==> config.mk <==
export PLATFORM = ihp-sg13g2
export DESIGN_NAME = tx_parity
export DESIGN_NICKNAME = d
export VERILOG_FILES = /design/src/rtl/tx_parity.sv
export SDC_FILE = /design/constraint.sdc
export NUM_CORES = 1
export LEC_CHECK = 0
export ABC_AREA = 1
export BUFFER_PORTS_ARGS = -buffer_cell sg13g2_buf_2
export CAP_MARGIN = 20
export CORE_AREA = 18 18 81 84
export DETAILED_ROUTE_END_ITERATION = 7
export DIE_AREA = 0 0 99 102
export PLACE_DENSITY_LB_ADDON = 0.15
export SYNTH_ARGS = -nofsm -noshare
export SYNTH_HDL_FRONTEND = slang
export SYNTH_SLANG_ARGS = --single-unit
==> constraint.sdc <==
create_clock -name clk -period 2.5 [get_ports clk]
set_clock_uncertainty 0.15 [all_clocks]
set_input_delay 0.625 -clock clk [delete_from_list [all_inputs] [get_ports clk]]
set_output_delay 0.625 -clock clk [all_outputs]
set_load 0.01 [all_outputs]
==> src/rtl/tx_parity.sv <==
// UART transmit parity generator: captures the parity of the data word on a load
// strobe and holds it stable while the serializer shifts the frame out.
module tx_parity #(
  parameter int DATA_WIDTH  = 8,
  parameter int PARITY_MODE = 0
) (
  input  logic                  clk,
  input  logic                  reset,
  input  logic [DATA_WIDTH-1:0] data,
  input  logic                  parity_load,
  output logic                  parity_out,
  output logic                  parity_valid
);

  typedef enum logic [1:0] {
    MODE_EVEN  = 2'd0,
    MODE_ODD   = 2'd1,
    MODE_MARK  = 2'd2,
    MODE_SPACE = 2'd3
  } mode_t;

  // Out-of-range mode values fall back to even parity.
  localparam mode_t MODE = (PARITY_MODE >= 0 && PARITY_MODE <= 3)
                           ? mode_t'(PARITY_MODE[1:0]) : MODE_EVEN;

  logic next_parity;

  always_comb begin
    next_parity = 1'b0;
    unique case (MODE)
      MODE_EVEN:  next_parity = ^data;
      MODE_ODD:   next_parity = ~(^data);
      MODE_MARK:  next_parity = 1'b1;
      MODE_SPACE: next_parity = 1'b0;
      default:    next_parity = ^data;
    endcase
  end

  always_ff @(posedge clk) begin
    if (!reset) begin
      parity_out   <= 1'b0;
      parity_valid <= 1'b0;
    end else if (parity_load) begin
      parity_out   <= next_parity;
      parity_valid <= 1'b1;
    end
  end

endmodule

==> metrics.txt <==
Total Wirelength=708 µm; gate count of the mapped netlist=26; core box area=4010 µm²; Longest Clk Path Bufs=2; VDD IR-drop max=0.446 mV; CTS H-tree lvls=1; CP Max Fanout=2; Resize count post-CTS=0; antenna viol nets, final=0; Tmin final=1.27 ns; fraction of layout cells with a size suffix above 1=35.7%; Cell Pwr Density=226 nW/µm²; Hold Vio Cnt, Final=0; Post-synth top cells=nand2_1 (6), xnor2_1 (5), inv_1 (4), xor2_1 (4); drt drc=0; initial antenna violation count=0; setup_tns=0 ns; area post-placement=454 µm²; relative slew slack=94.9%; sequential area share after synthesis=29.0%; vias in the first global route=222; Hold Buf Count CTS=0; die area=10,100 µm²; CP Launch Type=input pin; Max Clock Freq=0.789 GHz; CP max stage delay=0.12 ns; area share of the largest cell type after synthesis=29.0%; kind of critical path=in2reg; CTS sink cnt=2; Area growth, synth to finish=42.5%; worst skew pair latency=0.13 ns; IO Count=13; slew at the pin with the worst max-slew slack=0.127 ns; Syn. warnings=1; fin crit share=50.7%; synthesized area per cell=13.0 µm²; drt initial violations=6; grt ovf=0; post-synthesis register bit count=2; Hold Slack=0.133 ns; setup ws final=1.23 ns; RD Place Congestion=0.470; Chip Height=102 µm; first-pass GRT wire length=1.18 mm; status=finished, final reports clean; Post-CTS Setup Bufs=0; FP Rows=17; I/O Buffers=12; design area=481 µm²; Slew Viols, Final=0; Die W=99 µm; Total GRT Usage=1.20%; most common cell in the netlist=nand2_1; Layout Nets=55; commonest register cell after synthesis=dfrbpq_1; Diodes inserted=0; CP cell instances=buf_2 -> xnor2_1 -> xnor2_1 -> nand2_1 -> nor2b_1 -> nor2b_1; Starting Density=8.42%; worst min path class=reg2reg; Max Cap Violations=0; largest cells by area after synthesis=dfrbpq_1 (29%), xnor2_1 (22%), xor2_1 (17%), nand2_1 (13%), inv_1 (6.5%); CP max-delay cell=xnor2_1; TritonCTS Buffers=3; area leader, netlist=dfrbpq_1; Pleak=219 nW; largest net degree at the start of global routing=3; clock root buffer=buf_2; Tap Count=0; Netlist Area Pre-Place=337 µm²; final setup vio count=0; critical path capture point type=flip-flop; Worst EP required=2.36 ns; TritonRoute pass-1 iters=2; Worst Path Arrival=1.13 ns; CTS tree=built; RSZ-0062 raised after global routing=no; DR vias=168; max-fanout violation count=0; Yosys cell types=8; pre-CTS setup slack=1.09 ns; Clock Pin Slew Worst Setup and Hold Paths=0.02 ns; vias per cell=4.00; hpwl dp=643 µm; Avg WL per Cell=16.9 µm
==> routing by layer <==
layer   track usage [%]  up-vias  routed length, µm
Metal4                0        0                  0
Metal2             2.54       61                349
Metal1                -      107                  -
Metal3             2.27        0                359
Metal5                0        -                  0
==> registers in the layout (all words and copies together) (netlist names) <==
signal and count:
parity_out 1, parity_valid 1
==> where the power goes <==
part	switching [mW]	internal [mW]	total, mW
Sequential	0.000660	0.0465	0.0472
Combinational	0.0122	0.0156	0.0278
Clock	0.0102	0.0232	0.0337
==> stage by stage <==
stage / instances / util, % / power, mW
global placement: 39 / 11.3 / 0.0760
CTS: 42 / 12.0 / 0.110
floorplan: 27 / - / 0.0649
detailed placement: 39 / 11.3 / 0.0757
global route: 42 / 12.0 / 0.118
finish: 42 / 12.0 / 0.109
==> final timing paths <==
kind | startpoint | end | slack [ns] | cells past startpoint
max reg2reg | parity_out | parity_out | 1.85 | 3
max | data[6] | parity_out | 1.23 | 6
min | parity_valid | parity_valid | 0.13 | 2
min reg2reg | parity_valid | parity_valid | 0.13 | 2
==> worst max-delay path: cells and delay by family <==
family        cells  cell delay [ns]
xor+xnor          2             0.24
simple gates      3             0.18
buf+inv           1             0.07
==> kinds of logic after synthesis <==
kind of cell           synth area share, %
XOR/XNOR                              38.7
other                                 2.15
flip-flops                            29.0
buffers and inverters                 6.45
AO/OA/AOI/OAI                         5.38
AND/OR/NAND/NOR                       18.3
==> area by class of cell <==
cell class / instances / area, µm²
tie cells: 2 / 14.5
flip-flops and latches: 2 / 98.0
multi-input cells: 19 / 210
repair buffers: 12 / 109
inverters: 4 / 21.8
clock buffers: 3 / 27.2
fillers: 315 / 3530
==> cells in the final DEF, fill, tap and decap left out, drive strengths merged <==
cell type  count
a21oi          2
nor2b          2
inv            4
dfrbpq         2
buf           15
nand2          6
xor2           4
tiehi          2
xnor2          5
Note: power is estimated with default switching activity, not from simulation.
